This design was run with modified .lib files in place of the original ASAP7 PDK's. Gate delays, capacitances and power were changed (see the excerpt below), so these are not the results of the original ASAP7. The PDK's .lef, .gds and wire RC files are unchanged.

**src/rtl/display_pkg.sv**
```systemverilog
// Shared constants, segment lookup table and FSM state type for the 4-digit
// multiplexed 7-segment display scanner.
package display_pkg;

    localparam int NUM_DIGITS = 4;

    localparam logic [6:0] SEG_OFF  = 7'h7F;
    localparam logic [6:0] SEG_DASH = 7'h3F;
    localparam logic [3:0] AN_OFF   = 4'hF;

    // Active-low {g,f,e,d,c,b,a}; codes 10..15 are not BCD and show a dash
    localparam logic [6:0] SEG_TABLE [16] = '{
        7'h40, 7'h79, 7'h24, 7'h30, 7'h19, 7'h12, 7'h02, 7'h78,
        7'h00, 7'h10, SEG_DASH, SEG_DASH, SEG_DASH, SEG_DASH, SEG_DASH, SEG_DASH
    };

    typedef enum logic {IDLE, SCAN} state_t;

    function automatic logic [3:0] digit_anode(input logic [1:0] idx);
        return ~(4'b0001 << idx);
    endfunction

endpackage

```
**src/rtl/bcd_to_7seg.sv**
```systemverilog
// Combinational BCD to active-low 7-segment decoder with a blanking override.
module bcd_to_7seg
    import display_pkg::*;
(
    input  logic [3:0] i_bcd,
    input  logic       i_blank,
    output logic [6:0] o_seg
);

    assign o_seg = i_blank ? SEG_OFF : SEG_TABLE[i_bcd];

endmodule

```
**src/rtl/display_scanner.sv**
```systemverilog
// Time-multiplexed common-anode 4-digit display driver with per-frame snapshot
// and leading-zero blanking. Define DISPLAY_SCANNER_GUARD_EN for anode-off guard cycles.
module display_scanner
    import display_pkg::*;
#(
    parameter int REFRESH_DIV  = 50000,
    parameter int GUARD_CYCLES = 16
) (
    input  logic       clk,
    input  logic       rst,
    input  logic [3:0] Qdata3,
    input  logic [3:0] Qdata2,
    input  logic [3:0] Qdata1,
    input  logic [3:0] Qdata0,
    input  logic       ena,
    input  logic       blank_lz,
    output logic [6:0] seg,
    output logic [3:0] an,
    output logic       frame_tick
);

    localparam int PW = $clog2(REFRESH_DIV);
    localparam logic [PW-1:0] TC          = PW'(REFRESH_DIV - 1);
    localparam logic [PW-1:0] GUARD_START = PW'(REFRESH_DIV - GUARD_CYCLES);
`ifdef DISPLAY_SCANNER_GUARD_EN
    localparam bit GUARD_ON = 1'b1;
`else
    localparam bit GUARD_ON = 1'b0;
`endif

    state_t          r_state;
    logic [1:0]      r_index;
    logic [PW-1:0]   r_presc;
    logic [3:0]      r_snap [NUM_DIGITS];
    logic            r_blank;
    logic [6:0]      r_seg;
    logic [3:0]      r_an;
    logic            r_frame_tick;

    logic [3:0]              w_qdata [NUM_DIGITS];
    logic [NUM_DIGITS-1:1]   w_zero;
    logic [NUM_DIGITS-1:0]   w_lz;
    logic                    w_guard;
    logic                    w_dig_blank;
    logic [6:0]              w_seg;
    logic [3:0]              w_an;

    assign w_qdata[0] = Qdata0;
    assign w_qdata[1] = Qdata1;
    assign w_qdata[2] = Qdata2;
    assign w_qdata[3] = Qdata3;

    generate
        for (genvar gi = 1; gi < NUM_DIGITS; gi++) begin : g_zero
            assign w_zero[gi] = (r_snap[gi] == 4'd0);
        end
    endgenerate

    // A digit is a leading zero only if it and every more significant digit are zero
    always_comb begin
        logic run;
        w_lz = '0;
        run  = 1'b1;
        for (int i = NUM_DIGITS - 1; i > 0; i--) begin
            run     = run & w_zero[i];
            w_lz[i] = run;
        end
    end

    assign w_guard     = GUARD_ON && (r_presc >= GUARD_START);
    assign w_dig_blank = w_guard || (r_blank && w_lz[r_index]);
    assign w_an        = w_guard ? AN_OFF : digit_anode(r_index);

    bcd_to_7seg u_dec (
        .i_bcd   (r_snap[r_index]),
        .i_blank (w_dig_blank),
        .o_seg   (w_seg)
    );

    always_ff @(posedge clk) begin
        if (!rst) begin
            r_state      <= IDLE;
            r_index      <= 2'd3;
            r_presc      <= '0;
            r_blank      <= 1'b0;
            r_seg        <= SEG_OFF;
            r_an         <= AN_OFF;
            r_frame_tick <= 1'b0;
            for (int i = 0; i < NUM_DIGITS; i++) r_snap[i] <= 4'd0;
        end else begin
            r_frame_tick <= 1'b0;
            case (r_state)
                IDLE: begin
                    r_seg <= SEG_OFF;
                    r_an  <= AN_OFF;
                    if (ena) begin
                        r_state <= SCAN;
                        r_index <= 2'd3;
                        r_presc <= '0;
                        r_blank <= blank_lz;
                        for (int i = 0; i < NUM_DIGITS; i++) r_snap[i] <= w_qdata[i];
                    end
                end
                SCAN: begin
                    if (!ena) begin
                        r_state <= IDLE;
                        r_index <= 2'd3;
                        r_presc <= '0;
                        r_seg   <= SEG_OFF;
                        r_an    <= AN_OFF;
                    end else begin
                        r_seg <= w_seg;
                        r_an  <= w_an;
                        if (r_presc == TC) begin
                            r_presc <= '0;
                            r_index <= r_index - 2'd1;
                            // Frame boundary: new digits only take effect between frames
                            if (r_index == 2'd0) begin
                                r_frame_tick <= 1'b1;
                                r_blank      <= blank_lz;
                                for (int i = 0; i < NUM_DIGITS; i++) r_snap[i] <= w_qdata[i];
                            end
                        end else begin
                            r_presc <= r_presc + 1'b1;
                        end
                    end
                end
                default: r_state <= IDLE;
            endcase
        end
    end

    assign seg        = r_seg;
    assign an         = r_an;
    assign frame_tick = r_frame_tick;

endmodule

```
**config.mk**
```make
export PLATFORM = asap7
export DESIGN_NAME = display_scanner
export DESIGN_NICKNAME = d
export VERILOG_FILES = /design/src/rtl/display_pkg.sv /design/src/rtl/bcd_to_7seg.sv /design/src/rtl/display_scanner.sv
export SDC_FILE = /design/constraint.sdc
export NUM_CORES = 1
export LEC_CHECK = 0
export ABC_AREA = 1
export BC_NLDM_LIB_FILES = /design/modified/asap7sc7p5t_AO_RVT_FF_nldm_211120.lib /design/modified/asap7sc7p5t_INVBUF_RVT_FF_nldm_220122.lib /design/modified/asap7sc7p5t_OA_RVT_FF_nldm_211120.lib /design/modified/asap7sc7p5t_SIMPLE_RVT_FF_nldm_211120.lib /design/modified/asap7sc7p5t_SEQ_RVT_FF_nldm_220123.lib
export BUFFER_PORTS_ARGS = -buffer_cell BUFx2_ASAP7_75t_R
export CAP_MARGIN = 20
export CORE_MARGIN = 1.2
export CORE_UTILIZATION = 30
export CORNER = BC
export CTS_CLUSTER_DIAMETER = 15
export DETAILED_ROUTE_END_ITERATION = 16
export PLACE_DENSITY = 0.58
export SKIP_CTS_REPAIR_TIMING = 1
export SLEW_MARGIN = 30
export SYNTH_ARGS = -nofsm -noshare
export SYNTH_HDL_FRONTEND = slang
export SYNTH_SLANG_ARGS = --single-unit
```
**constraint.sdc**
```tcl
# times in ps, capacitances in fF
create_clock -name clk -period 270 [get_ports clk]
set_clock_uncertainty 5 [all_clocks]
set_input_delay 81 -clock clk [delete_from_list [all_inputs] [get_ports clk]]
set_output_delay 81 -clock clk [all_outputs]
set_load 0.5 [all_outputs]
```
**asap7_excerpts/config.mk**
```make
# Excerpt of asap7/config.mk
# A value set with ?= is a default, which the design's own settings replace.
export DONT_USE_CELLS          = *x1p*_ASAP7* *xp*_ASAP7*
export DONT_USE_CELLS          += SDF* ICG*
export MIN_ROUTING_LAYER       ?= M2
export MIN_CLK_ROUTING_LAYER   ?= M4
export MAX_ROUTING_LAYER       ?= M7
```
**asap7_excerpts/tech.lef**
```lef
# Excerpt of asap7/lef/asap7_tech_1x_201209.lef
LAYER M1
  TYPE ROUTING ;
  DIRECTION VERTICAL ;
  PITCH 0.036 ;
  WIDTH 0.018 ;
END M1
LAYER M2
  TYPE ROUTING ;
  DIRECTION HORIZONTAL ;
  WIDTH 0.018 ;
  PITCH 0.045 0.036 ;
END M2
LAYER M3
  TYPE ROUTING ;
  DIRECTION VERTICAL ;
  PITCH 0.036 ;
  WIDTH 0.018 ;
END M3
LAYER M4
  TYPE ROUTING ;
  DIRECTION HORIZONTAL ;
  PITCH 0.048 ;
  WIDTH 0.024 ;
END M4
LAYER M5
  TYPE ROUTING ;
  DIRECTION VERTICAL ;
  PITCH 0.048 ;
  WIDTH 0.024 ;
END M5
LAYER M6
  TYPE ROUTING ;
  DIRECTION HORIZONTAL ;
  PITCH 0.064 ;
  WIDTH 0.032 ;
END M6
LAYER M7
  TYPE ROUTING ;
  DIRECTION VERTICAL ;
  PITCH 0.064 ;
  WIDTH 0.032 ;
  TYPE ROUTING ;
  DIRECTION VERTICAL ;
END M7
# Excerpt of asap7/lef/asap7sc7p5t_28_R_1x_220121a.lef
SITE asap7sc7p5t
  CLASS CORE ;
  SIZE 0.054 BY 0.270 ;
END asap7sc7p5t
```
**asap7_excerpts/setRC.tcl**
```tcl
# Excerpt of asap7/setRC.tcl
# kohm/um and fF/um, for estimates until the routed wires are extracted.
set_layer_rc -layer M2 -resistance 4.62311E-02 -capacitance 1.84542E-01
set_layer_rc -layer M3 -resistance 3.63251E-02 -capacitance 1.53955E-01
set_layer_rc -layer M4 -resistance 2.03083E-02 -capacitance 1.89434E-01
set_layer_rc -layer M5 -resistance 1.93005E-02 -capacitance 1.71593E-01
set_layer_rc -layer M6 -resistance 1.18619E-02 -capacitance 1.76146E-01
set_layer_rc -layer M7 -resistance 1.25311E-02 -capacitance 1.47030E-01
set_wire_rc -signal -resistance 3.23151E-02 -capacitance 1.73323E-01
set_wire_rc -clock -resistance 5.13971E-02 -capacitance 1.44549E-01
```
**asap7_excerpts/modified/cells.lib**
```liberty
/* modified .lib: these are not the original PDK's values */
/* Excerpt of the modified library that the flow read. Cells: for some kinds of gate, the type with
   the most instances after synthesis (run 1). It also covers part of the worst setup path after
   layout (run 1). Delay tables are given for some arcs of that path, cut to the rows and columns
   near its slews and loads. The other tables are samples, cut to their first index points. Units
   and nominal conditions, the same in each file, are given once. Other cells, attributes and tables
   are omitted. */
/* /design/modified/asap7sc7p5t_AO_RVT_FF_nldm_211120.lib (modified) */
library (asap7sc7p5t_AO_RVT_FF_nldm_211120) {
  delay_model : table_lookup;
  capacitive_load_unit (1,ff);
  leakage_power_unit : "1pW";
  time_unit : "1ps";
  voltage_unit : "1V";
  nom_voltage : 0.77;
  lu_table_template (delay_template_7x7_x1) {
    variable_1 : input_net_transition;
    variable_2 : total_output_net_capacitance;
  }
  cell (AOI21x1_ASAP7_75t_R) {
    area : 0.11664;
    leakage_power () {
      value : 125.229;
    }
    pin (Y) {
      direction : output;
      function : "(!A1 * !B) + (!A2 * !B)";
      timing () {
        related_pin : "A1";
        timing_sense : negative_unate;
        timing_type : combinational;
        cell_rise (delay_template_7x7_x1) {
          index_1 ("5, 10");
          index_2 ("0.36, 0.72");
          values ( \
            "8.89253, 10.4365", \
            "10.2934, 12.0099" \
          );
        }
      }
    }
    pin (A1) {
      direction : input;
      capacitance : 1.02903;
    }
    pin (A2) {
      direction : input;
      capacitance : 0.904509;
    }
    pin (B) {
      direction : input;
      capacitance : 1.03054;
    }
  }
}
/* /design/modified/asap7sc7p5t_INVBUF_RVT_FF_nldm_220122.lib (modified) */
library (asap7sc7p5t_INVBUF_RVT_FF_nldm_211120) {
  lu_table_template (delay_template_7x7_x1) {
    variable_1 : input_net_transition;
    variable_2 : total_output_net_capacitance;
  }
  cell (BUFx2_ASAP7_75t_R) {
    area : 0.0729;
    leakage_power () {
      value : 160.041;
    }
    pin (Y) {
      direction : output;
      function : "A";
      timing () {
        related_pin : "A";
        timing_sense : positive_unate;
        timing_type : combinational;
        cell_rise (delay_template_7x7_x1) {
          index_1 ("40, 80");
          index_2 ("2.88, 5.76, 11.52");
          values ( \
            "44.7451, 52.6711, 67.7858", \
            "54.2359, 62.3471, 77.35" \
          );
        }
      }
    }
    pin (A) {
      direction : input;
      capacitance : 0.525108;
    }
  }
  cell (INVx1_ASAP7_75t_R) {
    area : 0.04374;
    leakage_power () {
      value : 48.9243;
    }
    pin (Y) {
      direction : output;
      function : "!A";
      timing () {
        related_pin : "A";
        timing_sense : negative_unate;
        timing_type : combinational;
        cell_rise (delay_template_7x7_x1) {
          index_1 ("5, 10");
          index_2 ("0.72, 1.44, 2.88");
          values ( \
            "6.74396, 9.30826, 14.3296", \
            "8.66312, 11.4919, 16.4905" \
          );
        }
      }
    }
    pin (A) {
      direction : input;
      capacitance : 0.451253;
    }
  }
}
/* /design/modified/asap7sc7p5t_OA_RVT_FF_nldm_211120.lib (modified) */
library (asap7sc7p5t_OA_RVT_FF_nldm_211120) {
  lu_table_template (delay_template_7x7_x1) {
    variable_1 : input_net_transition;
    variable_2 : total_output_net_capacitance;
  }
  cell (OAI21x1_ASAP7_75t_R) {
    area : 0.11664;
    leakage_power () {
      value : 125.457;
    }
    pin (Y) {
      direction : output;
      function : "(!A1 * !A2) + (!B)";
      timing () {
        related_pin : "A2";
        timing_sense : negative_unate;
        timing_type : combinational;
        cell_fall (delay_template_7x7_x1) {
          index_1 ("5, 10, 20");
          index_2 ("1.44, 2.88");
          values ( \
            "14.7931, 20.4393", \
            "16.7284, 22.4045", \
            "19.6991, 25.9302" \
          );
        }
      }
    }
    pin (A1) {
      direction : input;
      capacitance : 0.892231;
    }
    pin (A2) {
      direction : input;
      capacitance : 0.776822;
    }
    pin (B) {
      direction : input;
      capacitance : 0.992801;
    }
  }
}
/* /design/modified/asap7sc7p5t_SIMPLE_RVT_FF_nldm_211120.lib (modified) */
library (asap7sc7p5t_SIMPLE_RVT_FF_nldm_250407) {
  lu_table_template (delay_template_7x7) {
    variable_1 : input_net_transition;
    variable_2 : total_output_net_capacitance;
  }
  power_lut_template (power_template_7x7) {
    variable_1 : input_transition_time;
    variable_2 : total_output_net_capacitance;
  }
  cell (AND2x2_ASAP7_75t_R) {
    area : 0.08748;
    cell_leakage_power : 127.945;
    leakage_power () {
      value : 127.945;
    }
    pin (Y) {
      direction : output;
      function : "(A * B)";
      timing () {
        related_pin : "B";
        timing_sense : positive_unate;
        timing_type : combinational;
        cell_rise (delay_template_7x7) {
          index_1 ("20, 40");
          index_2 ("1.44, 2.88");
          values ( \
            "25.9569, 29.4307", \
            "30.858, 34.4021" \
          );
        }
      }
    }
    pin (A) {
      direction : input;
      capacitance : 0.508974;
    }
    pin (B) {
      direction : input;
      capacitance : 0.51931;
    }
  }
  cell (NAND2x1_ASAP7_75t_R) {
    area : 0.08748;
    cell_leakage_power : 193.51;
    leakage_power () {
      value : 193.51;
    }
    pin (Y) {
      direction : output;
      function : "(!A) + (!B)";
      internal_power () {
        related_pin : "B";
        rise_power (power_template_7x7) {
          index_1 ("5, 10");
          index_2 ("0.72, 1.44");
          values ( \
            "0.225323, 0.246351", \
            "0.205508, 0.223752" \
          );
        }
      }
    }
    pin (A) {
      direction : input;
      capacitance : 0.884764;
    }
    pin (B) {
      direction : input;
      capacitance : 0.886051;
    }
  }
  cell (NAND2x2_ASAP7_75t_R) {
    area : 0.1458;
    pin (Y) {
      direction : output;
      function : "(!A) + (!B)";
      timing () {
        related_pin : "B";
        timing_sense : negative_unate;
        timing_type : combinational;
        cell_rise (delay_template_7x7) {
          index_1 ("40, 80, 160");
          index_2 ("2.88, 5.76, 11.52");
          values ( \
            "23.4311, 31.4392, 43.9832", \
            "31.7817, 42.2963, 58.7807", \
            "44.1522, 58.1046, 79.9122" \
          );
        }
      }
    }
    pin (A) {
      direction : input;
      capacitance : 1.72125;
    }
    pin (B) {
      direction : input;
      capacitance : 1.82184;
    }
  }
  cell (NOR2x1_ASAP7_75t_R) {
    area : 0.08748;
    cell_leakage_power : 95.4156;
    leakage_power () {
      value : 95.4156;
    }
    pin (Y) {
      direction : output;
      function : "(!A * !B)";
      internal_power () {
        related_pin : "B";
        rise_power (power_template_7x7) {
          index_1 ("5, 10, 20");
          index_2 ("0.72, 1.44, 2.88");
          values ( \
            "0.769266, 0.787043, 0.801342", \
            "0.7495, 0.764243, 0.783672", \
            "0.746007, 0.753488, 0.765879" \
          );
        }
      }
    }
    pin (A) {
      direction : input;
      capacitance : 0.849763;
    }
    pin (B) {
      direction : input;
      capacitance : 0.861268;
    }
  }
  cell (NOR2x2_ASAP7_75t_R) {
    area : 0.1458;
    pin (Y) {
      direction : output;
      function : "(!A * !B)";
      timing () {
        related_pin : "A";
        timing_sense : negative_unate;
        timing_type : combinational;
        cell_fall (delay_template_7x7) {
          index_1 ("10, 20");
          index_2 ("2.88, 5.76, 11.52");
          values ( \
            "12.8306, 17.1839, 25.6926", \
            "16.275, 21.1099, 29.6819" \
          );
        }
      }
    }
    pin (A) {
      direction : input;
      capacitance : 1.64448;
    }
    pin (B) {
      direction : input;
      capacitance : 1.73673;
    }
  }
  cell (OR4x1_ASAP7_75t_R) {
    area : 0.10206;
    cell_leakage_power : 171.408;
    leakage_power () {
      value : 171.408;
    }
    pin (Y) {
      direction : output;
      function : "(A) + (B) + (C) + (D)";
      timing () {
        related_pin : "A";
        timing_sense : positive_unate;
        timing_type : combinational;
        cell_rise (delay_template_7x7) {
          index_1 ("5, 10");
          index_2 ("0.72, 1.44");
          values ( \
            "16.9161, 20.4088", \
            "19.3331, 22.83" \
          );
        }
      }
    }
    pin (A) {
      direction : input;
      capacitance : 0.46642;
    }
    pin (B) {
      direction : input;
      capacitance : 0.435688;
    }
    pin (C) {
      direction : input;
      capacitance : 0.434757;
    }
    pin (D) {
      direction : input;
      capacitance : 0.447615;
    }
  }
  cell (XOR2x2_ASAP7_75t_R) {
    area : 0.16038;
    cell_leakage_power : 339.098;
    leakage_power () {
      value : 339.098;
    }
    pin (Y) {
      direction : output;
      function : "(A * !B) + (!A * B)";
      timing () {
        related_pin : "A";
        timing_sense : non_unate;
        timing_type : combinational;
        cell_rise (delay_template_7x7) {
          index_1 ("5, 10");
          index_2 ("1.44, 2.88");
          values ( \
            "39.9005, 44.3661", \
            "42.4351, 46.9078" \
          );
        }
      }
    }
    pin (A) {
      direction : input;
      capacitance : 0.796661;
    }
    pin (B) {
      direction : input;
      capacitance : 0.865392;
    }
  }
}
/* /design/modified/asap7sc7p5t_SEQ_RVT_FF_nldm_220123.lib (modified) */
library (asap7sc7p5t_SEQ_RVT_FF_nldm_220123) {
  lu_table_template (delay_template_7x7) {
    variable_1 : input_net_transition;
    variable_2 : total_output_net_capacitance;
  }
  power_lut_template (passive_power_template_7x1) {
    variable_1 : input_transition_time;
  }
  cell (DFFHQNx1_ASAP7_75t_R) {
    area : 0.2916;
    leakage_power () {
      value : 394.829;
    }
    pin (QN) {
      direction : output;
      function : "IQN";
      timing () {
        related_pin : "CLK";
        timing_sense : non_unate;
        timing_type : rising_edge;
        cell_rise (delay_template_7x7) {
          index_1 ("40, 80");
          index_2 ("2.88, 5.76, 11.52");
          values ( \
            "77.0825, 91.0315, 115.445", \
            "84.4644, 98.4156, 122.814" \
          );
        }
      }
    }
    pin (CLK) {
      direction : input;
      capacitance : 0.454149;
      internal_power () {
        when : "(!D * !QN)";
        fall_power (passive_power_template_7x1) {
          index_1 ("5, 10, 20");
          values ( \
            "0.759136, 0.753008, 0.747554" \
          );
        }
      }
    }
    pin (D) {
      direction : input;
      capacitance : 0.540574;
    }
    ff (IQN,IQNN) {
      clocked_on : "CLK";
      next_state : "!D";
    }
  }
}
```
# results with the modified .lib
### Use of the excerpt's cells after synthesis (run 1)

Cells by type
* NAND2x1: number 81, total area 7.086 um2
* NOR2x1: number 59, total area 5.161 um2
* INVx1: number 58, total area 2.537 um2
* DFFHQNx1: number 50, total area 14.580 um2
* NAND2x2: number 21, total area 3.062 um2
* AOI21x1: number 11, total area 1.283 um2
* OAI21x1: number 7, total area 0.816 um2
* AND2x2: number 6, total area 0.525 um2
* NOR2x2: number 5, total area 0.729 um2
* OR4x1: number 3, total area 0.306 um2
* BUFx2: number 3, total area 0.219 um2
* XOR2x2: number 1, total area 0.160 um2
* other types (17): number 47, total area 5.890 um2
* total: number 352, total area 42.355 um2

### Worst setup path after layout (run 1), arc by arc

Loads are pin plus wire capacitance. Wire resistance can move a delay away from a plain table lookup.

* kind: register to register
* clock arrival at the launching flip-flop: 88.9 ps

Arcs
* DFFHQNx1: arc CLK -> QN, edge in and out rise -> rise, input wire delay 0.0 ps, input slew 43.9 ps, load capacitance 4.08 fF, cell delay 83.4 ps
* BUFx2: arc A -> Y, edge in and out rise -> rise, input wire delay 0.4 ps, input slew 51.4 ps, load capacitance 3.25 fF, cell delay 48.4 ps
* AND2x2: arc B -> Y, edge in and out rise -> rise, input wire delay 0.2 ps, input slew 26.9 ps, load capacitance 0.82 fF, cell delay 26.1 ps
* OAI21x1: arc A2 -> Y, edge in and out rise -> fall, input wire delay 0.1 ps, input slew 9.7 ps, load capacitance 1.87 fF, cell delay 18.3 ps
* NAND2x2: arc B -> Y, edge in and out fall -> rise, input wire delay 0.1 ps, input slew 41.4 ps, load capacitance 5.59 fF, cell delay 30.7 ps
* AND2x2: arc B -> Y, edge in and out rise -> rise, input wire delay 1.2 ps, input slew 38.2 ps, load capacitance 1.63 fF, cell delay 30.9 ps
* NOR2x2: arc A -> Y, edge in and out rise -> fall, input wire delay 0.1 ps, input slew 13.5 ps, load capacitance 5.16 fF, cell delay 17.3 ps
* NAND2x1: arc B -> Y, edge in and out fall -> rise, input wire delay 0.7 ps, input slew 25.9 ps, load capacitance 0.68 fF, cell delay 14.9 ps

* arrival time: 361.6 ps
* data required time: 336.9 ps
* path slack: -24.7 ps

# results with the modified .lib
==> results of run 1 <==
[logic make-up after synthesis]
family / Yosys count / synth area share
xor gates and xnor gates: 1 / 0.003787
AOI/OAI and AO/OA: 36 / 0.1019
buffers and inverters: 71 / 0.08812
DFF: 50 / 0.3442
and+or+nand+nor: 194 / 0.4620
[metrics by stage]
step	cell area, µm²	total power [mW]
after detailed placement	50.75	0.4273
after global routing	53.30	0.5911
after global placement	50.75	0.4269
after floorplan	42.98	0.4073
final	53.30	0.5700
after CTS	52.28	0.5719
[flip-flops by register name, indices dropped and copies added, names as in the netlist, named ones only]
signal	cells
r_presc	16
r_snap	16
seg	7
an	4
r_index	2
frame_tick	1
r_blank	1
r_state	1
[per-layer routing]
layer  track usage  up-vias  wire length (µm)
M7               0        -                 0
M1               -     1207                 -
M5         0.01490        0                22
M3         0.08488       70               332
M4         0.01180       19                31
M6               0        0                 0
M2         0.09119     1367               287
[worst min path at each step]
stage | start | end | slack [ps] | cells after the start
2_1_floorplan | r_presc[3]$_SDFFE_PN0P_ | r_presc[3]$_SDFFE_PN0P_ | 58 | 1
3_3_place_gp | r_blank$_SDFFE_PN0P_ | r_blank$_SDFFE_PN0P_ | 61 | 3
3_5_place_dp | r_snap[0][2]$_DFFE_PP_ | r_snap[0][2]$_DFFE_PP_ | 61 | 3
4_1_cts | blank_lz | r_blank$_SDFFE_PN0P_ | 4 | 3
5_1_grt | blank_lz | r_blank$_SDFFE_PN0P_ | 0.9 | 3
6_report | Qdata3[0] | r_snap[3][0]$_DFFE_PP_ | 5 | 3
[final cells by class]
class | count | area (µm²) | area share
multi-input combinational | 232 | 25.08 | 0.4705
sequential | 50 | 14.58 | 0.2735
timing repair buffer | 75 | 6.561 | 0.1231
inverter | 64 | 3.047 | 0.05717
tap | 86 | 2.508 | 0.04705
clock inverter | 3 | 1.021 | 0.01915
clock buffer | 5 | 0.5103 | 0.009573
[layout by cell type, fill, tap and decap left out, drive strengths merged]
cell / count
AOI21: 11
AO21: 6
XOR2: 1
AOI211: 3
AND3: 5
INV: 64
NAND2: 102
CKINVDC: 3
AND2: 6
OR4: 3
OA21: 3
DFFHQN: 50
AO22: 1
OAI21: 7
BUF: 80
AND4: 2
NOR3: 7
NAND3: 5
NOR2: 65
AOI22: 4
OA22: 1
[power groups by stage]
stage               clock network, mW  registers [mW]  logic [mW]
CTS                             0.155           0.309       0.108
global route                    0.163           0.310       0.118
floorplan                           0           0.319      0.0881
finish                          0.150           0.309       0.111
detailed placement                  0           0.319       0.108
global placement                    0           0.319       0.108
[worst max-delay path: cells and delay by family (launching register included)]
family / cells / cell delay, ps
buffers and inverters: 1 / 48
DFF: 1 / 83
AOI/OAI and AO/OA: 1 / 18
and+or+nand+nor: 5 / 120
==> results.sh, run 1 <==
export IMPL_netlist_area_um2=42.36
export IMPL_setup_ws_ps=-24.66
export IMPL_r2r_slack_ps=-25
export IMPL_start_util=0.3085
export IMPL_n_antenna_cell=0
export IMPL_clock_sinks=50
export IMPL_first_pass_iters=3
export IMPL_yosysTopAreaCell="DFFHQNx1"
export IMPL_synth_warnings=1
export IMPL_failed_checks="negative setup slack"
export IMPL_numPlacedInstances=505
export IMPL_num_rows=43
export IMPL_ant_nets=0
export IMPL_switching_share=0.2930
export IMPL_via_per_inst=5.171
export IMPL_critPathMostFrequentCell="AND2x2"
export IMPL_first_global_vias=2710
export IMPL_ios=32
export IMPL_finalSetupTns_ps=-354.1
export IMPL_cts_tree="built"
export IMPL_outcome="complete, but fails checks"
export IMPL_numCtsBuffers=5
export IMPL_worstSetupPathType="flip-flop to flip-flop"
export IMPL_clk_pin_slew_worst_paths_ps=45
export IMPL_async_flop_share=0
export IMPL_max_cap_violations=0
export IMPL_startpoint_type="flip-flop"
export IMPL_combPwrFrac=0.194
export IMPL_totalWireLength_um=673
export IMPL_max_stage_delay_ps=83
export IMPL_grt_use_total=0.04184
export IMPL_layout_nets=448
export IMPL_dp_hpwl_um=560.3
export IMPL_internal_power_uw=402.9
export IMPL_dp_worst_setup_slack_ps=-19.97
export IMPL_yosys_cell_types_count=29
export IMPL_drc_errors=0
export IMPL_finalWeightedCongestion=0.5030
export IMPL_relSlewSlack=0.7059
export IMPL_fin_crit_ps=294.7
export IMPL_avgRoutedWirePerCell_um=1.307
export IMPL_ys_seq_area_frac=0.3442
export IMPL_regToRegEndpoint="seg[4]$_SDFF_PP1_"
export IMPL_fillCellCount=683
export IMPL_path_cells="BUFx2 > AND2x2 > OAI21x1 > NAND2x2 > AND2x2 > NOR2x2 > NAND2x1"
export IMPL_synth_top_cells_by_area="DFFHQNx1 (34%), NAND2x1 (17%), NOR2x1 (12%), NAND2x2 (7.2%), INVx1 (6.0%)"
export IMPL_fin_cells=515
export IMPL_clock_power_share=0.264
export IMPL_path_max_fanout=5
export IMPL_dr_total_vias=2663
export IMPL_area_growth_pct=25.85
export IMPL_holdWs_ps=4.519
export IMPL_avgSynthCellArea_um2=0.1203
export IMPL_io_buffers=31
export IMPL_worst_r2r_cell_count=7
export IMPL_final_hold_viol_count=0
export IMPL_p_leak_nw=77.37
export IMPL_switchingPower_uw=167.0
export IMPL_endpoint="seg[4]$_SDFF_PP1_"
export IMPL_grt_overflow=0
export IMPL_core_area_um2=137.3
export IMPL_end_kind="flip-flop"
export IMPL_synth_top_area_frac=0.3442
export IMPL_clock_path_buffers=2
export IMPL_slowest_stage="DFFHQNx1"
export IMPL_synth_flop_cell="DFFHQNx1"
export IMPL_syn_nets=372
export IMPL_die_area_um2=204.0
export IMPL_tightestPinTransition_ps=94.12
export IMPL_die_h_um=14.28
export IMPL_fin_crit_sh=1.091
export IMPL_ys_ff_latch=50
export IMPL_crit_arrival_ps=362
export IMPL_hold_class="primary input to flip-flop"
export IMPL_seqPwrFrac=0.542
export IMPL_rsz0062_at_grt="true"
export IMPL_syn_inst=352
export IMPL_peakVddDrop_mv=2.560
export IMPL_powerDensity_nw_per_um2=10690
export IMPL_drtIter0Drc=35
export IMPL_max_freq_mhz=3394
export IMPL_yosys_top_cells_count="NAND2x1 (81), NOR2x1 (59), INVx1 (58)"
export IMPL_htree_levels=2
export IMPL_drive_gt1_frac=0.3497
export IMPL_setup_viol=32
export IMPL_cp_data_required_time_ps=337
export IMPL_fin_util=0.3882
export IMPL_grt_max_degree=19
export IMPL_insertion_delay_ps=91
export IMPL_synth_most_common_cell="NAND2x1"
export IMPL_grt_pass1_wl_mm=1.146
export IMPL_cts_root_buf="BUFx4"
export IMPL_die_w_um=14.28
export IMPL_slew_viol_final=0
Power figures use the tool's default switching activity.
==> run 2: changes to the inputs <==
Settings changed: CORE_UTILIZATION 30 to 40, PLACE_DENSITY 0.58 to 0.7.
# results with the modified .lib
==> run 2 against run 1 <==
The run still ends with negative setup slack unresolved. Critical path depth is 2 higher. Via count increased by 0.41%. Critical endpoint is now r_snap[0][2]$_DFFE_PP_. Worst setup slack better by 13 ps. Non-clock buffer count grew 5. Hold slack improved by 3.4 ps. Maximum frequency rose by 4.4%.
==> results.sh, run 2 (synthesized netlist as in run 1, its figures left out) <==
export IMPL_grt_overflow=0
export IMPL_worst_r2r_cell_count=9
export IMPL_die_w_um=12.69
export IMPL_drtIter0Drc=45
export IMPL_max_freq_mhz=3545
export IMPL_cp_data_required_time_ps=335
export IMPL_worstSetupPathType="flip-flop to flip-flop"
export IMPL_end_kind="flip-flop"
export IMPL_layout_nets=453
export IMPL_dr_total_vias=2674
export IMPL_fillCellCount=553
export IMPL_final_hold_viol_count=0
export IMPL_setup_viol=28
export IMPL_failed_checks="negative setup slack"
export IMPL_max_cap_violations=0
export IMPL_fin_crit_ps=282.1
export IMPL_numCtsBuffers=5
export IMPL_start_util=0.4154
export IMPL_io_buffers=31
export IMPL_core_area_um2=102.0
export IMPL_tightestPinTransition_ps=96.58
export IMPL_holdPathStages=3
export IMPL_numPlacedInstances=486
export IMPL_fin_crit_sh=1.045
export IMPL_first_pass_iters=2
export IMPL_clk_pin_slew_worst_paths_ps=62
export IMPL_htree_levels=2
export IMPL_die_h_um=12.69
export IMPL_grt_use_total=0.05171
export IMPL_startpoint_type="flip-flop"
export IMPL_outcome="complete, but fails checks"
export IMPL_die_area_um2=161.0
export IMPL_hold_class="primary input to flip-flop"
export IMPL_grt_max_degree=18
export IMPL_area_growth_pct=25.58
export IMPL_rsz0062_at_grt="true"
export IMPL_clock_sinks=50
export IMPL_fin_util=0.5217
export IMPL_grt_pass1_wl_mm=1.125
export IMPL_fin_cells=508
export IMPL_path_max_fanout=8
export IMPL_holdWs_ps=7.888
export IMPL_r2r_start="r_presc[12]$_SDFFE_PN0P_"
export IMPL_via_per_inst=5.264
export IMPL_num_rows=37
export IMPL_ios=32
export IMPL_cts_tree="built"
export IMPL_p_leak_nw=79.42
export IMPL_finalSetupTns_ps=-223.5
export IMPL_final_cell_mix="NAND2x1 (70), INVx1 (50), DFFHQNx1 (50)"
export IMPL_peakVddDrop_mv=3.044
export IMPL_ant_nets=0
export IMPL_avgRoutedWirePerCell_um=1.291
export IMPL_totalWireLength_um=656
export IMPL_drc_errors=0
export IMPL_min_from="Qdata2[2]"
export IMPL_crit_arrival_ps=347
export IMPL_min_delay_worst_endpoint="r_snap[2][2]$_DFFE_PP_"
export IMPL_clock_path_buffers=2
export IMPL_finalWeightedCongestion=0.5422
export IMPL_drive_gt1_frac=0.3733
export IMPL_slew_viol_final=0
export IMPL_dp_hpwl_um=524.7
export IMPL_first_global_vias=2607
export IMPL_r2r_slack_ps=-12
export IMPL_insertion_delay_ps=85
export IMPL_n_antenna_cell=0
export IMPL_setup_ws_ps=-12.12
export IMPL_regToRegEndpoint="r_snap[0][2]$_DFFE_PP_"
export IMPL_final_common_cell="NAND2x1"
export IMPL_powerDensity_nw_per_um2=10700
export IMPL_relSlewSlack=0.6982
export IMPL_cts_root_buf="BUFx2"
==> run 2: cell count changes in the layout (fill, tap and decap cells not counted), sizes merged <==
cell,before,now
BUF,80,86
INV,64,66
CKINVDC,3,0
==> run 2: per-layer routing <==
layer  wire [µm]  share of wire  vias to the layer above  global-route usage
M7             0              0                        -                   0
M6             0              0                        0                   0
M5            21          0.032                        0             0.01912
M4            32          0.049                       20             0.01344
M3           308           0.47                       64             0.09662
M2           293           0.45                     1371              0.1232
M1             -              -                     1219                   -
==> run 2: report_power, final <==
group          internal [mW]  switching [mW]  leakage, nW  total (mW)
combinational         0.0503          0.0677         58.3       0.118
clock                 0.0525          0.0862         1.12       0.139
sequential             0.307         0.00569         20.0       0.312
==> run 2: how the worst max path moves through the flow <==
stage,startpoint,to,slack (ps),depth (start not counted)
floorplan,r_presc[0]$_SDFFE_PN0P_,r_snap[1][2]$_SDFFCE_PN0P_,-28,9
global placement,flip-flop,seg[0]$_SDFF_PP1_,-15,10
detailed placement,r_presc[5]$_SDFFE_PN0P_,r_snap[3][0]$_DFFE_PP_,-17,9
CTS,r_presc[5]$_SDFFE_PN0P_,r_snap[3][0]$_DFFE_PP_,-27,9
global route,flip-flop,seg[3]$_SDFF_PP1_,-24,9
finish,r_presc[12]$_SDFFE_PN0P_,r_snap[0][2]$_DFFE_PP_,-12,9
==> run 2: final cells by class <==
type | count | area [µm²] | area share
clock inverter | 2 | 0.1312 | 0.002467
sequential | 50 | 14.58 | 0.2741
tap | 74 | 2.158 | 0.04057
multi-input combinational | 232 | 25.47 | 0.4789
timing repair buffer | 80 | 7.057 | 0.1327
clock buffer | 6 | 0.6853 | 0.01288
inverter | 64 | 3.106 | 0.05839
==> run 2: worst max-delay path: stages, from the launching register on <==
cell      delay [ps]
DFFHQNx1          70
INVx1             17
NOR2x1            17
NAND2x1           15
NOR2x1            19
AOI21x1           22
NOR3x2            30
NOR2x2            41
NAND2x2           15
NAND2x2           12
==> run 2: through the flow <==
stage,worst slack [ps],power (mW),area [µm²]
floorplan,-28.19,0.4073,42.98
global placement,-15.21,0.4249,49.79
detailed placement,-16.97,0.4260,49.79
CTS,-27.15,0.5620,50.61
global route,-23.59,0.5901,53.19
finish,-12.12,0.5691,53.19
==> run 3: changes to the inputs <==
Settings changed: CELL_PAD_IN_SITES_DETAIL_PLACEMENT set to 0, CELL_PAD_IN_SITES_GLOBAL_PLACEMENT set to 1, HOLD_SLACK_MARGIN set to 10.0, PLACE_DENSITY 0.7 to 0.83.
# results with the modified .lib
==> run 3 against run 2 <==
Sequential share of layout area fell by 1.1 points. Final cell count rose by 4.3%. Highest routed layer unchanged. Largest cell class unchanged. Via count rose by 4.2%. Global-route usage barely moved. Routed wire length rose by 4.0%. Hold slack improved by 8.5 ps. Final area rose by 4.3%. Critical path depth did not move. First-iteration DRC count fell by 40%. Sequential power barely moved. The run still ends with negative setup slack unresolved.
==> results.sh, run 3 (synthesized netlist as in run 1, its figures left out) <==
export IMPL_outcome="complete, but fails checks"
export IMPL_failed_checks="negative setup slack"
export IMPL_clk_pin_slew_worst_paths_ps=64
export IMPL_slowest_stage="DFFHQNx1"
export IMPL_fin_crit_sh=1.065
export IMPL_p_leak_nw=83.37
export IMPL_finalSetupTns_ps=-300.2
export IMPL_fin_util=0.5440
export IMPL_min_from="rst"
export IMPL_path_cells="BUFx3 > NOR2x1 > NOR2x1 > NAND2x1 > NAND2x1 > NAND2x1 > AND2x2 > NOR2x2 > NAND2x1"
export IMPL_n_antenna_cell=0
export IMPL_max_stage_delay_ps=83
export IMPL_io_buffers=31
export IMPL_cts_root_buf="BUFx2"
export IMPL_grt_pass1_wl_mm=1.118
export IMPL_critPathMostFrequentCell="NAND2x1"
export IMPL_hold_class="primary input to flip-flop"
export IMPL_grt_overflow=0
export IMPL_powerDensity_nw_per_um2=10890
export IMPL_drive_gt1_frac=0.4123
export IMPL_worstSetupPathType="flip-flop to flip-flop"
export IMPL_tightestPinTransition_ps=102.2
export IMPL_slew_viol_final=0
export IMPL_clock_sinks=50
export IMPL_peakVddDrop_mv=3.317
export IMPL_start_util=0.4154
export IMPL_insertion_delay_ps=87
export IMPL_max_freq_mhz=3477
export IMPL_finalWeightedCongestion=0.5458
export IMPL_grt_use_total=0.05166
export IMPL_num_rows=37
export IMPL_area_growth_pct=30.95
export IMPL_die_h_um=12.69
export IMPL_cp_data_required_time_ps=335
export IMPL_die_w_um=12.69
export IMPL_grt_max_degree=18
export IMPL_layout_nets=475
export IMPL_fillCellCount=571
export IMPL_cts_tree="built"
export IMPL_numCtsBuffers=5
export IMPL_dr_total_vias=2786
export IMPL_die_area_um2=161.0
export IMPL_power_uw=604.0
export IMPL_end_kind="flip-flop"
export IMPL_drtIter0Drc=27
export IMPL_max_cap_violations=0
export IMPL_startpoint_type="flip-flop"
export IMPL_dp_hpwl_um=520.6
export IMPL_path_max_fanout=5
export IMPL_avgRoutedWirePerCell_um=1.287
export IMPL_dp_worst_setup_slack_ps=-17.38
export IMPL_numPlacedInstances=493
export IMPL_first_global_vias=2654
export IMPL_core_area_um2=102.0
export IMPL_final_common_cell="NAND2x1"
export IMPL_htree_levels=2
export IMPL_ant_nets=0
export IMPL_fin_cells=530
export IMPL_final_hold_viol_count=0
export IMPL_totalWireLength_um=682
export IMPL_fin_crit_ps=287.6
export IMPL_drc_errors=0
export IMPL_crit_arrival_ps=353
export IMPL_relSlewSlack=0.6807
export IMPL_rsz0062_at_grt="true"
export IMPL_clock_path_buffers=2
export IMPL_via_per_inst=5.257
export IMPL_setup_ws_ps=-17.61
export IMPL_ios=32
export IMPL_first_pass_iters=3
export IMPL_setup_viol=42
export IMPL_final_cell_mix="NAND2x1 (70), BUFx3 (56), NOR2x1 (50), DFFHQNx1 (50), INVx1 (47)"
==> run 3: area by class of cell <==
class / count / area (µm²) / area share
multi-input cells: 233 / 25.76 / 0.4645
flip-flops and latches: 50 / 14.58 / 0.2629
clock buffers: 7 / 1.006 / 0.01814
clock inverters: 1 / 0.08748 / 0.001577
well taps: 74 / 2.158 / 0.03891
inverters: 64 / 3.106 / 0.05599
repair buffers: 101 / 8.763 / 0.1580
==> run 3: worst paths after layout <==
| check | to | slack [ps] | cells after the start |
|---|---|---|---|
| min | r_state$_SDFF_PN0_ | 16 | 3 |
| max | seg[4]$_SDFF_PP1_ | -18 | 9 |
| max reg2reg | seg[4]$_SDFF_PP1_ | -18 | 9 |
| min reg2reg | r_snap[0][3]$_DFFE_PP_ | 59 | 3 |
==> run 3: per-stage QoR <==
| step | instance area [µm²] | hold slack (ps) |
|---|---|---|
| 6_report | 55.46 | 16.41 |
| 5_1_grt | 55.46 | 11.53 |
| 4_1_cts | 51.38 | 1.124 |
| 3_5_place_dp | 50.29 | 60.55 |
| 3_3_place_gp | 50.29 | 60.50 |
| 2_1_floorplan | 42.98 | 57.59 |
==> run 3: metal layers <==
layer,routed length (µm),track usage,share of wire,vias to the layer above
M1,-,-,-,1261
M2,301,0.1269,0.44,1422
M3,321,0.09290,0.47,82
M4,36,0.01441,0.053,21
M5,23,0.01862,0.034,0
M6,0,0,0,0
M7,0,0,0,-
==> run 3: worst max-delay path, delay by kind of cell, from the launching register on <==
family,cells,cell delay (ps)
flip-flops,1,83
buffers and inverters,1,47
AND/OR/NAND/NOR,8,136
==> run 3: report_power, final <==
| part | switching, mW | leakage, nW | total [mW] | internal, mW |
|---|---|---|---|---|
| Sequential | 0.00553 | 20.0 | 0.313 | 0.307 |
| Clock | 0.0905 | 1.70 | 0.170 | 0.0793 |
| Combinational | 0.0681 | 61.6 | 0.121 | 0.0529 |
| Total | 0.164 | 83.4 | 0.604 | 0.440 |
